**src/rtl/dm_dly_pkg.sv**
```systemverilog
// Shared types and constants for the IOD delay-line tap controller.
package dm_dly_pkg;

    typedef enum logic [2:0] {
        ST_IDLE,
        ST_LOAD,
        ST_SETUP,
        ST_PULSE,
        ST_GAP,
        ST_DONE
    } dly_state_t;

    localparam logic DIR_INC = 1'b1;
    localparam logic DIR_DEC = 1'b0;

    // Wide enough for the largest settle gap (15 cycles).
    localparam int GAP_CNT_W = 4;

endpackage

```
**src/rtl/dm_dly_gap_cnt.sv**
```systemverilog
// Down-counter timing the settle gap after each delay-line MOVE pulse.
module dm_dly_gap_cnt
    import dm_dly_pkg::*;
#(
    parameter int CNT_W = GAP_CNT_W
) (
    input  logic             clk,
    input  logic             rst,
    input  logic             load,
    input  logic [CNT_W-1:0] load_val,
    output logic             expire
);

    logic [CNT_W-1:0] cnt;

    always_ff @(posedge clk) begin
        if (rst) begin
            cnt <= '0;
        end else if (load) begin
            cnt <= load_val;
        end else if (cnt != '0) begin
            cnt <= cnt - 1'b1;
        end
    end

    // High during the final gap cycle so the FSM leaves GAP on the next edge.
    assign expire = (cnt == CNT_W'(1));

endmodule

```
**src/rtl/dm_delay_line_ctrl.sv**
```systemverilog
// Steps an IOD delay line to a requested tap with MOVE/LOAD pulses and a settle gap.
// Optional build macro DM_DLY_CTRL_AUTO_RELOAD_EN: reload the line after an out-of-range abort.
module dm_delay_line_ctrl
    import dm_dly_pkg::*;
#(
    parameter int TAP_W     = 8,
    parameter int RESET_TAP = 1,
    parameter int MAX_TAP   = 255,
    parameter int MOVE_GAP  = 3
) (
    input  logic             FAB_CLK,
    input  logic             TX_SYNC_RST,
    input  logic             REQ_VALID,
    output logic             REQ_READY,
    input  logic [TAP_W-1:0] REQ_TAP,
    input  logic             REQ_LOAD,
    output logic             DONE,
    output logic             ERR,
    output logic [TAP_W-1:0] CUR_TAP,
    output logic             DELAY_LINE_MOVE,
    output logic             DELAY_LINE_DIRECTION,
    output logic             DELAY_LINE_LOAD,
    input  logic             DELAY_LINE_OUT_OF_RANGE
);

    localparam logic [TAP_W:0]     MAX_TAP_X = (TAP_W+1)'(MAX_TAP);
    localparam logic [TAP_W-1:0]   RESET_V   = TAP_W'(RESET_TAP);
    localparam logic [GAP_CNT_W-1:0] GAP_V   = GAP_CNT_W'(MOVE_GAP);

    dly_state_t       state;
    logic [TAP_W-1:0] target;
    logic             abort_pend;
    logic             gap_load;
    logic             gap_expire;
    logic [TAP_W-1:0] step_tap;

    assign gap_load = (state == ST_PULSE);
    assign step_tap = (DELAY_LINE_DIRECTION == DIR_INC) ? CUR_TAP + 1'b1 : CUR_TAP - 1'b1;

    dm_dly_gap_cnt #(
        .CNT_W (GAP_CNT_W)
    ) u_gap_cnt (
        .clk      (FAB_CLK),
        .rst      (TX_SYNC_RST),
        .load     (gap_load),
        .load_val (GAP_V),
        .expire   (gap_expire)
    );

    always_ff @(posedge FAB_CLK) begin
        if (TX_SYNC_RST) begin
            state                <= ST_IDLE;
            CUR_TAP              <= RESET_V;
            ERR                  <= 1'b0;
            DONE                 <= 1'b0;
            DELAY_LINE_MOVE      <= 1'b0;
            DELAY_LINE_LOAD      <= 1'b0;
            DELAY_LINE_DIRECTION <= DIR_DEC;
            REQ_READY            <= 1'b1;
            abort_pend           <= 1'b0;
        end else begin
            DONE            <= 1'b0;
            DELAY_LINE_MOVE <= 1'b0;
            DELAY_LINE_LOAD <= 1'b0;
            case (state)
                ST_IDLE: begin
                    if (REQ_VALID) begin
                        REQ_READY  <= 1'b0;
                        ERR        <= 1'b0;
                        target     <= REQ_TAP;
                        abort_pend <= 1'b0;
                        // Range check wins over LOAD: an illegal target touches nothing.
                        if ({1'b0, REQ_TAP} > MAX_TAP_X) begin
                            ERR   <= 1'b1;
                            DONE  <= 1'b1;
                            state <= ST_DONE;
                        end else if (REQ_LOAD) begin
                            DELAY_LINE_LOAD <= 1'b1;
                            CUR_TAP         <= RESET_V;
                            state           <= ST_LOAD;
                        end else if (REQ_TAP == CUR_TAP) begin
                            DONE  <= 1'b1;
                            state <= ST_DONE;
                        end else begin
                            DELAY_LINE_DIRECTION <= (REQ_TAP > CUR_TAP) ? DIR_INC : DIR_DEC;
                            state                <= ST_SETUP;
                        end
                    end
                end
                ST_LOAD: begin
                    if (abort_pend || (target == CUR_TAP)) begin
                        DONE  <= 1'b1;
                        state <= ST_DONE;
                    end else begin
                        DELAY_LINE_DIRECTION <= (target > CUR_TAP) ? DIR_INC : DIR_DEC;
                        state                <= ST_SETUP;
                    end
                end
                ST_SETUP: begin
                    DELAY_LINE_MOVE <= 1'b1;
                    state           <= ST_PULSE;
                end
                ST_PULSE: begin
                    state <= ST_GAP;
                end
                ST_GAP: begin
                    if (DELAY_LINE_OUT_OF_RANGE) begin
                        // The IOD refused the step, so the tracked tap stays put.
                        ERR <= 1'b1;
`ifdef DM_DLY_CTRL_AUTO_RELOAD_EN
                        abort_pend      <= 1'b1;
                        DELAY_LINE_LOAD <= 1'b1;
                        CUR_TAP         <= RESET_V;
                        state           <= ST_LOAD;
`else
                        DONE  <= 1'b1;
                        state <= ST_DONE;
`endif
                    end else if (gap_expire) begin
                        CUR_TAP <= step_tap;
                        if (step_tap == target) begin
                            DONE  <= 1'b1;
                            state <= ST_DONE;
                        end else begin
                            DELAY_LINE_DIRECTION <= (target > step_tap) ? DIR_INC : DIR_DEC;
                            state                <= ST_SETUP;
                        end
                    end
                end
                ST_DONE: begin
                    REQ_READY <= 1'b1;
                    state     <= ST_IDLE;
                end
                default: begin
                    REQ_READY <= 1'b1;
                    state     <= ST_IDLE;
                end
            endcase
        end
    end

endmodule

```
**config.mk**
```make
export PLATFORM = ihp-sg13g2
export DESIGN_NAME = dm_delay_line_ctrl
export DESIGN_NICKNAME = d
export VERILOG_FILES = /design/src/rtl/dm_dly_pkg.sv /design/src/rtl/dm_dly_gap_cnt.sv /design/src/rtl/dm_delay_line_ctrl.sv
export SDC_FILE = /design/constraint.sdc
export NUM_CORES = 1
export LEC_CHECK = 0
export BUFFER_PORTS_ARGS = -buffer_cell sg13g2_buf_2
export CORE_MARGIN = 17
export CORE_UTILIZATION = 55
export DETAILED_ROUTE_END_ITERATION = 16
export GPL_TIMING_DRIVEN = 0
export PLACE_DENSITY = 0.8
export SETUP_SLACK_MARGIN = 0.02
export SYNTH_ARGS = -nofsm -noshare
export SYNTH_HDL_FRONTEND = slang
export SYNTH_SLANG_ARGS = --single-unit
```
**constraint.sdc**
```tcl
create_clock -name FAB_CLK -period 3.9 [get_ports FAB_CLK]
set_input_delay 0.39 -clock FAB_CLK [delete_from_list [all_inputs] [get_ports FAB_CLK]]
set_output_delay 0.39 -clock FAB_CLK [all_outputs]
set_load 0.02 [all_outputs]
```
# Word level (Yosys, flattened, before mapping)
# Cells that the tools add are included.
[word_totals]
word_cells = 94
register_bits = 29
in_bits = 13
output_inout_bits = 14
[op_classes]
n_addsub = 3
n_bitwise = 4
n_eq_ne = 18
muxes = 41
reduce_logical = 14
n_lt_le_gt_ge = 3
[op_table]
columns = ["cell", "n"]
rows = [
  ["8-bit 2-to-1 mux", 5],
  ["8-bit == test", 3],
  ["8-bit > comparator", 3],
  ["1-bit 2-to-1 mux", 21],
  ["3-bit 2-to-1 mux", 7],
  ["2-bit != test (second input constant)", 9],
  ["8-bit one-hot mux with 2 select lines", 1],
  ["3-bit one-hot mux with 5 select lines", 1],
  ["8-bit by 1-bit adder with 8-bit output (second input constant)", 1],
  ["8-bit AND reduction", 1],
  ["8-bit by 1-bit subtractor with 8-bit output (second input constant)", 1],
  ["3-bit by 2-bit == test with 1-bit output (second input constant)", 2],
  ["1-bit one-hot mux with 3 select lines", 2],
  ["3-bit AND reduction", 2],
  ["5-bit AND reduction", 1],
  ["4-bit by 1-bit == test with 1-bit output (second input constant)", 1],
  ["2-bit 2-to-1 mux", 2],
  ["1-bit NOT", 4],
  ["1-bit one-hot mux with 2 select lines", 2],
  ["2-bit AND reduction", 2],
  ["2-bit nonzero test", 2],
  ["4-bit nonzero test", 1],
  ["4-bit OR reduction", 1],
  ["4-bit by 1-bit subtractor with 4-bit output (second input constant)", 1],
  ["other kinds (7)", 7],
]

# Logic depth before layout (Yosys ltp)
# Gate-level depths: netlist of the first run.
[depth]
ltp_word = 8
depth_mapped = 10
depth_no_buf = 8

# Hierarchy
# From an unflattened synthesis of the first run, not the netlist that was laid out.
[unflattened]
cells_unflattened = 314
hier_area_um2 = 4368.7
[by_module_without_submodules]
columns = ["module", "seq_area_each_um2", "cells_per_inst", "area_per_inst_um2", "instances"]
rows = [
  ["dm_delay_line_ctrl", 1224.7, 291, 3980.4, 1],
  ["dm_dly_gap_cnt", 196.0, 23, 388.2, 1],
]

# Worst setup path before layout of the first run
# No wires, ideal clock.
[synth_path]
path_type = "reg2reg"
startpoint = "reg DELAY_LINE_DIRECTION"
endpoint = "reg state[2]"
synth_period_minus_slack_ns = 1.654
arrival_time_ns = 1.520
slack_ns = 2.246
required_ns = 3.766
setup_time_ns = 0.134
stages_incl_launch_ff = 11
path_buffers = 2
cell_sequence = "dfrbpq_1 > buf_8 > and4_1 > buf_4 > a22oi_1 > mux2_2 > nor4_2 > and4_2 > o21ai_1 > and2_1 > nor4_2"
[synth_via]
elab_chain_len = 6
[synth_rtl]
columns = ["element", "line_no", "text"]
rows = [
  ["from (decl)", "dm_delay_line_ctrl.sv:21", "output logic DELAY_LINE_DIRECTION,"],
  ["from (signal assigned)", "dm_delay_line_ctrl.sv:85", "DELAY_LINE_DIRECTION <= (REQ_TAP > CUR_TAP) ? DIR_INC : DIR_DEC;"],
  ["from (signal assigned)", "dm_delay_line_ctrl.sv:95", "DELAY_LINE_DIRECTION <= (target > CUR_TAP) ? DIR_INC : DIR_DEC;"],
  ["from (signal assigned)", "dm_delay_line_ctrl.sv:125", "DELAY_LINE_DIRECTION <= (target > step_tap) ? DIR_INC : DIR_DEC;"],
  ["8-bit 2-to-1 mux", "dm_delay_line_ctrl.sv:38", "assign step_tap = (DELAY_LINE_DIRECTION == DIR_INC) ? CUR_TAP + 1'b1 : CUR_TAP - 1'b1;"],
  ["8-bit == test", "dm_delay_line_ctrl.sv:121", "if (step_tap == target) begin"],
  ["3-bit 2-to-1 mux", "dm_delay_line_ctrl.sv:121", ""],
  ["3-bit 2-to-1 mux", "dm_delay_line_ctrl.sv:119", "end else if (gap_expire) begin"],
  ["3-bit 2-to-1 mux", "dm_delay_line_ctrl.sv:107", "if (DELAY_LINE_OUT_OF_RANGE) begin"],
  ["3-bit one-hot mux with 5 select lines", "dm_delay_line_ctrl.sv:65", "case (state)"],
  ["to (signal assigned)", "dm_delay_line_ctrl.sv:117", "state <= ST_DONE;"],
  ["to (signal assigned)", "dm_delay_line_ctrl.sv:123", "state <= ST_DONE;"],
  ["to (signal assigned)", "dm_delay_line_ctrl.sv:126", "state <= ST_SETUP;"],
  ["to (decl)", "dm_delay_line_ctrl.sv:30", "dly_state_t state;"],
]
# Every way passes these cells. The select of a mux whose other input is x is not followed.
# A chain may end at the register's enable or synchronous reset.

# Worst setup path in the final report of the first run
[layout_path]
startpoint = "reg DELAY_LINE_DIRECTION"
endpoint = "reg DONE"
[layout_via]
elab_chain_len = 6
[layout_rtl]
columns = ["element", "line_no", "text"]
rows = [
  ["8-bit 2-to-1 mux", "dm_delay_line_ctrl.sv:38", ""],
  ["8-bit == test", "dm_delay_line_ctrl.sv:121", ""],
  ["1-bit 2-to-1 mux", "dm_delay_line_ctrl.sv:121", ""],
  ["1-bit 2-to-1 mux", "dm_delay_line_ctrl.sv:119", ""],
  ["1-bit 2-to-1 mux", "dm_delay_line_ctrl.sv:107", ""],
  ["1-bit one-hot mux with 3 select lines", "dm_delay_line_ctrl.sv:65", ""],
  ["to (signal assigned)", "dm_delay_line_ctrl.sv:62", "DONE <= 1'b0;"],
  ["to (signal assigned)", "dm_delay_line_ctrl.sv:116", "DONE <= 1'b1;"],
  ["to (signal assigned)", "dm_delay_line_ctrl.sv:122", "DONE <= 1'b1;"],
  ["to (decl)", "dm_delay_line_ctrl.sv:17", "output logic DONE,"],
]
# Every way passes these cells.

==> flow_summary.yaml, run 1 <==
worst_setup_path:
  reg2reg_to: "DONE"
  cp_slowest_cell: "nor4_2"
  rr_startpoint: "DELAY_LINE_DIRECTION"
  cp.arrival_ns: 2.13
  crit_fanout: 8
  crit_required_ns: 3.96
  crit_top_cell: "nor4_2"
  slowest_delay_ns: 0.29
  r2r_cells: 9
  start_kind: "register"
  crit_chain: "buf_8 -> buf_1 -> nor4_2 -> a22oi_1 -> mux2_1 -> nor4_2 -> and4_2 -> a221oi_1 -> nor4_1"
  crit_type: "reg -> reg"
  r2r_setup_slack_ns: 1.82
  worst_setup_path_end_kind: "register"
layout:
  final_nets: 412
  design_area_mm2: 0.00509
  fin_cells: 400
  multi_input_area_mm2: 0.00261
  drive_gt1_frac: 0.135
  antenna_cells: 0
  fin_util: 0.659
  regArea_mm2: 0.00142
  n_fill_cell: 436
  syn_to_final_growth_pct: 15.8
clock_network:
  clockBufferDepth: 2
  cts_setup_buffers: 0
  cts_buffers: 9
  clk_pin_slew_ns: 0.04
  cts_root_buf: "buf_4"
  tritoncts: "built"
  ctsHoldBuffers: 0
  clkSinkCount: 29
  h-tree-depth: 3
  clk_latency_ns: 0.23
  cts.repair.resized: 0
route:
  vias: 2446
  dr.first_iter.drc_count: 164
  wl_um: 8640
  wl_per_cell_um: 21.6
  via_per_inst: 6.12
  drc: 0
  ant_nets: 0
  firstDrtPassIters: 4
floorplanning:
  rows: 23
  fp.dieW_um: 123
  start_util: 0.569
  taps: 0
  core-area_mm2: 0.00772
  dieArea_mm2: 0.0152
  dieHeight_um: 123
  io-pin-count: 27
synthesis:
  syn_avg_cell_area_um2: 13.8
  ys_ff_latch: 29
  synth_warnings: 1
  yosys.cell_types.count: 33
  synth_top_area_cell: "dfrbpq_1"
  syn-cell-area_mm2: 0.00439
  synth.area.top_cells: "dfrbpq_1 (32%), nor2_1 (6.4%), xnor2_1 (6.3%), o21ai_1 (5.2%), a22oi_1 (4.2%)"
  netlist_instances: 319
  synth_top_area_frac: 0.323
  synthFlopType: "dfrbpq_1"
  ys_seq_area_frac: 0.323
global_route:
  grt_pass1_vias: 2391
  grt_max_degree: 9
  grt_remaining_overflow: 0
  grt.total_usage: 0.0804
  antenna_found_initial: 0
  grt_first_pass_wirelength_um: 14000
place:
  dp_hpwl_um: 6830
  io_buffers: 25
  dpl_cell_area_mm2: 0.00494
  dp_cells: 388
  gp_congestion: 0.465
power_and_ir_drop:
  peakVddDrop_v: 0.00191
  p_leak_nw: 184
  pwr_density_cell_mw_per_mm2: 186
timing:
  relSlewSlack: 0.871
  slew_viol_final: 0
  fmax_mhz: 482
  hold_violations: 0
  hold_ws_ns: 0.327
  setup_violations: 0
  rsz0062_at_grt: "false"
  drv_fanout: 0
  layout_min_cycle_time_ns: 2.08
  final.setup.tns_ns: 0
  fin_skew_ns: 0.00863
  fin_crit_sh: 0.532
  tightest_slew_ns: 0.324
worst_hold_path:
  whs_path_depth: 2
  min_from: "ERR"
  holdPathEnd: "ERR"
  hp-class: "reg -> reg"
job:
  maxCapViolCount: 0
outcome:
  status: "complete, no violations"
[kinds of logic (layout without fill, tap and decap cells)]
| kind of cell | Yosys count | count (layout) | synth area share |
|---|---|---|---|
| buf+inv | 36 | 89 | 0.0818 |
| other cells | 1 | 29 | 0.00165 |
| compound gates | 69 | 69 | 0.165 |
| xor+xnor | 22 | 22 | 0.0727 |
| flops | 29 | 29 | 0.323 |
| mux | 9 | 9 | 0.0380 |
| simple gates | 153 | 153 | 0.318 |
[power by group]
group / total (mW) / internal (mW) / switching [mW]
registers: 0.507 / 0.468 / 0.0391
logic: 0.276 / 0.131 / 0.145
clock network: 0.164 / 0.0865 / 0.0772
[how the worst max path moves through the flow]
stage                               startpoint  endpoint  slack, ns  depth (start not counted)
final                     DELAY_LINE_DIRECTION      DONE       1.82                          9
after global routing      DELAY_LINE_DIRECTION      DONE       1.71                         10
after CTS                 DELAY_LINE_DIRECTION      DONE       1.84                          9
after detailed placement  DELAY_LINE_DIRECTION      DONE       1.86                         10
after global placement    DELAY_LINE_DIRECTION      DONE       2.07                          8
after floorplan           DELAY_LINE_DIRECTION  state[2]       2.25                         10
[placed cells by master, fill, tap and decap left out]
cell type  Yosys  final
nor4_1         9      9
and4_2         1      1
and4_1         3      3
and3_1         1      1
dfrbpq_1      29     29
nor2_2         1      1
buf_2          0     25
a21o_1         7      7
a221oi_1       8      8
nor3_1        12     12
inv_1         15     18
nand2_1       18     18
o21ai_1       25     25
xnor2_1       19     19
xor2_1         3      3
buf_8          5      5
or2_2          1      1
mux2_1         7      7
or4_2          1      1
nor2b_1       13     13
nand3b_1       2      2
a22oi_1       17     17
nand4_1        6      6
nor2_1        39     39
tiehi          1     29
buf_4          6     15
a21oi_1       12     12
nand2b_1      18     18
nor4_2         3      3
mux2_2         2      2
nand3_1        8      8
buf_1         10     26
or2_1          3      3
and2_1        14     14
[stage by stage]
stage | worst slack (ns) | total power [mW]
after CTS | 1.84 | 0.951
after global routing | 1.71 | 1.01
after detailed placement | 1.86 | 0.783
final | 1.82 | 0.947
after global placement | 2.07 | 0.773
after floorplan | 2.25 | 0.716
[critical path: cells and delay by family, from the launching register on]
kind,cells,cell delay [ns]
buf+inv,2,0.23
flops,1,0.20
mux,1,0.20
compound gates,2,0.37
simple gates,4,0.91
[state kept, by name, summed over array words and instances (netlist names)]
signal	count
CUR_TAP	8
DELAY_LINE_DIRECTION	1
DELAY_LINE_LOAD	1
DELAY_LINE_MOVE	1
DONE	1
ERR	1
REQ_READY	1
state	3
target	8
u_gap_cnt.cnt	4
[layer usage]
layer / GRT usage / vias to the layer above / wire, µm
Metal1: - / 1270 / -
Metal2: 0.197 / 1082 / 4120
Metal3: 0.129 / 86 / 3980
Metal4: 0.000618 / 8 / 434
Metal5: 0.00349 / - / 109
[cell type report]
| type | instances | share of cell area |
|---|---|---|
| buffer | 21 | 0.0546 |
| clock buffer | 9 | 0.0257 |
| clock inverter | 3 | 0.00321 |
| inverter | 15 | 0.0160 |
| multi-input combinational | 253 | 0.512 |
| sequential | 29 | 0.279 |
| tie | 29 | 0.0414 |
| timing repair buffer | 41 | 0.0674 |
[synth_stat cells, types with 3 or more instances]
| library cell | number |
|---|---|
| a22oi_1 | 17 |
| xnor2_1 | 19 |
| nand2_1 | 18 |
| buf_1 | 10 |
| and4_1 | 3 |
| nand4_1 | 6 |
| nor4_1 | 9 |
| nor3_1 | 12 |
| nor2b_1 | 13 |
| nand2b_1 | 18 |
| a221oi_1 | 8 |
| nor4_2 | 3 |
| or2_1 | 3 |
| a21o_1 | 7 |
| nand3_1 | 8 |
| inv_1 | 15 |
| dfrbpq_1 | 29 |
| buf_4 | 6 |
| and2_1 | 14 |
| o21ai_1 | 25 |
| xor2_1 | 3 |
| nor2_1 | 39 |
| mux2_1 | 7 |
| buf_8 | 5 |
| a21oi_1 | 12 |
No activity file was read; power rests on OpenSTA's default activity.
==> inputs of run 2 (changes only) <==
Settings changed: PLACE_DENSITY 0.8 to 0.83.
Clock period 3.9 ns to 1.7 ns, I/O delays scaled along.
==> run 2 against run 1 <==
Compared with the run above: the flow now finishes with violations (negative setup slack); final cell count increased by 5.3%; maximum frequency increased by 19%; sequential power increased by 130%; clock power increased by 120%; wire length increased by 6.6%; critical path type unchanged; critical endpoint is now state[1]; largest cell class unchanged.
==> flow_summary.yaml, run 2 (synthesis gave the netlist of run 1 again) <==
outcome:
  status: "complete, but fails checks"
  violations: "negative setup slack"
timing:
  fmax_mhz: 573
  relSlewSlack: 0.884
  hold_ws_ns: 0.119
  drv_fanout: 0
  setup_slack_ns: -0.0455
  layout_min_cycle_time_ns: 1.75
  tightest_slew_ns: 0.292
  fin_skew_ns: 0.00381
  fin_crit_sh: 1.03
  hold_violations: 0
  setup_violations: 3
  rsz0062_at_grt: "true"
  slew_viol_final: 0
place:
  dp_hpwl_um: 6820
  io_buffers: 25
  gp_congestion: 0.468
  place_ws_ns: -0.281
  dpl_cell_area_mm2: 0.00494
global_route:
  grt_first_pass_wirelength_um: 14400
  grt_remaining_overflow: 0
  grt.total_usage: 0.0835
  gr-max-usage-layer: "Metal2"
  grt_util_metal2: 0.214
  use_metal3: 0.131
  use_metal4: 0
  antenna_found_initial: 0
  grt_pass1_vias: 2452
  grt_max_degree: 9
floorplanning:
  core-area_mm2: 0.00772
  dieArea_mm2: 0.0152
  fp.dieW_um: 123
  dieHeight_um: 123
  io-pin-count: 27
  rows: 23
  start_util: 0.569
  taps: 0
route:
  firstDrtPassIters: 4
  wl_per_cell_um: 21.9
  ant_nets: 0
  dr.first_iter.drc_count: 261
  drc: 0
  via_per_inst: 6.09
  vias: 2565
  wl_um: 9210
power_and_ir_drop:
  combPwrFrac: 0.309
  swShare: 0.278
  p_int_mw: 1.60
  p_leak_nw: 176
  pwr_density_cell_mw_per_mm2: 411
  seq_power_share: 0.527
  peakVddDrop_v: 0.00586
  p_clk_frac: 0.164
  p_sw_mw: 0.618
worst_setup_path:
  r2r_cells: 11
  crit_chain: "buf_2 -> buf_8 -> or4_2 -> o21ai_1 -> a221oi_1 -> nor4_2 -> and4_2 -> buf_1 -> nor2_2 -> a221oi_1 -> nor2b_1"
  start_kind: "register"
  slowest_delay_ns: 0.26
  worst_setup_path_end_kind: "register"
  rr_startpoint: "CUR_TAP[1]"
  crit_top_cell: "a221oi_1"
  cp.arrival_ns: 1.85
  crit_cells: 11
  crit_required_ns: 1.80
  cp_top_family: "simple AND/OR/NAND/NOR gates"
  crit_type: "reg -> reg"
  cp_slowest_cell: "or4_2"
  reg2reg_to: "state[1]"
  r2r_setup_slack_ns: -0.05
  crit_fanout: 8
  cp.buffers_inverters: 3
layout:
  final_cell_mix: "nor2_1 (38), buf_2 (36), buf_1 (32)"
  final_common_cell: "nor2_1"
  reg_top3: "CUR_TAP (8), target (8), u_gap_cnt.cnt (4)"
  syn_to_final_growth_pct: 23.0
  antenna_cells: 0
  drive_gt1_frac: 0.192
  final_nets: 433
  design_area_mm2: 0.00540
clock_network:
  tritoncts: "built"
  clk_pin_slew_ns: 0.04
  clockBufferDepth: 2
  cts_buffers: 9
  clkSinkCount: 29
  h-tree-depth: 3
  cts_root_buf: "buf_4"
  clk_latency_ns: 0.22
worst_hold_path:
  min_from: "REQ_TAP[6]"
  hp-class: "in -> reg"
  whs_path_depth: 3
  holdPathEnd: "target[6]"
job:
  maxCapViolCount: 0
[run 2: layout make-up]
cell class                      count  area (µm²)
Multi-Input combinational cell    253        2660
Fill cell                         384        2320
Sequential cell                    29        1430
Timing Repair Buffer               63         604
Buffer                             20         267
Tie cell                           29         210
Clock buffer                        9         131
Inverter                           15        81.6
Clock inverter                      3        16.3
[run 2: worst max path at each step]
stage / slack (ns) / endpoint / from
CTS: 0.02 / DELAY_LINE_DIRECTION / CUR_TAP[2]
finish: -0.05 / state[1] / CUR_TAP[1]
detailed placement: -0.28 / DELAY_LINE_DIRECTION / DELAY_LINE_DIRECTION
floorplan: 0.05 / state[2] / DELAY_LINE_DIRECTION
global placement: -0.09 / DELAY_LINE_DIRECTION / CUR_TAP[1]
global route: -0.13 / state[2] / CUR_TAP[1]
[run 2: layer usage]
layer | wire length, µm | up-vias
Metal5 | 54 | -
Metal4 | 728 | 7
Metal3 | 3870 | 119
Metal2 | 4550 | 1130
Metal1 | - | 1309
[run 2: worst reg2reg max path, stage by stage, from the launching register on]
cell and delay [ns]:
dfrbpq_2 0.19, buf_2 0.09, buf_8 0.09, or4_2 0.26
o21ai_1 0.13, a221oi_1 0.13, nor4_2 0.16, and4_2 0.25
buf_1 0.09, nor2_2 0.04, a221oi_1 0.16, nor2b_1 0.05
[run 2: repair_timing]
action,4_1_cts,5_1_grt
pin swaps,14,22
gates resized for setup,26,9
setup buffers,11,11
hold buffers,0,0
setup endpoints to repair,5,10
endpoints found under the hold margin,0,0
[run 2: through the flow]
step,std cells,total power [mW],util,setup TNS [ns]
5_1_grt,421,2.35,0.700,-0.502
6_report,421,2.22,0.700,-0.0994
2_1_floorplan,347,1.64,-,0
4_1_cts,411,2.19,0.684,0
3_3_place_gp,372,1.78,0.625,-0.311
3_5_place_dp,388,1.80,0.640,-1.26
[run 2: power by group through the flow]
stage | logic (mW) | registers [mW] | clock network (mW)
after floorplan | 0.486 | 1.16 | 0
after global placement | 0.606 | 1.17 | 0
after detailed placement | 0.625 | 1.17 | 0
after CTS | 0.643 | 1.17 | 0.382
after global routing | 0.760 | 1.18 | 0.410
final | 0.686 | 1.17 | 0.365
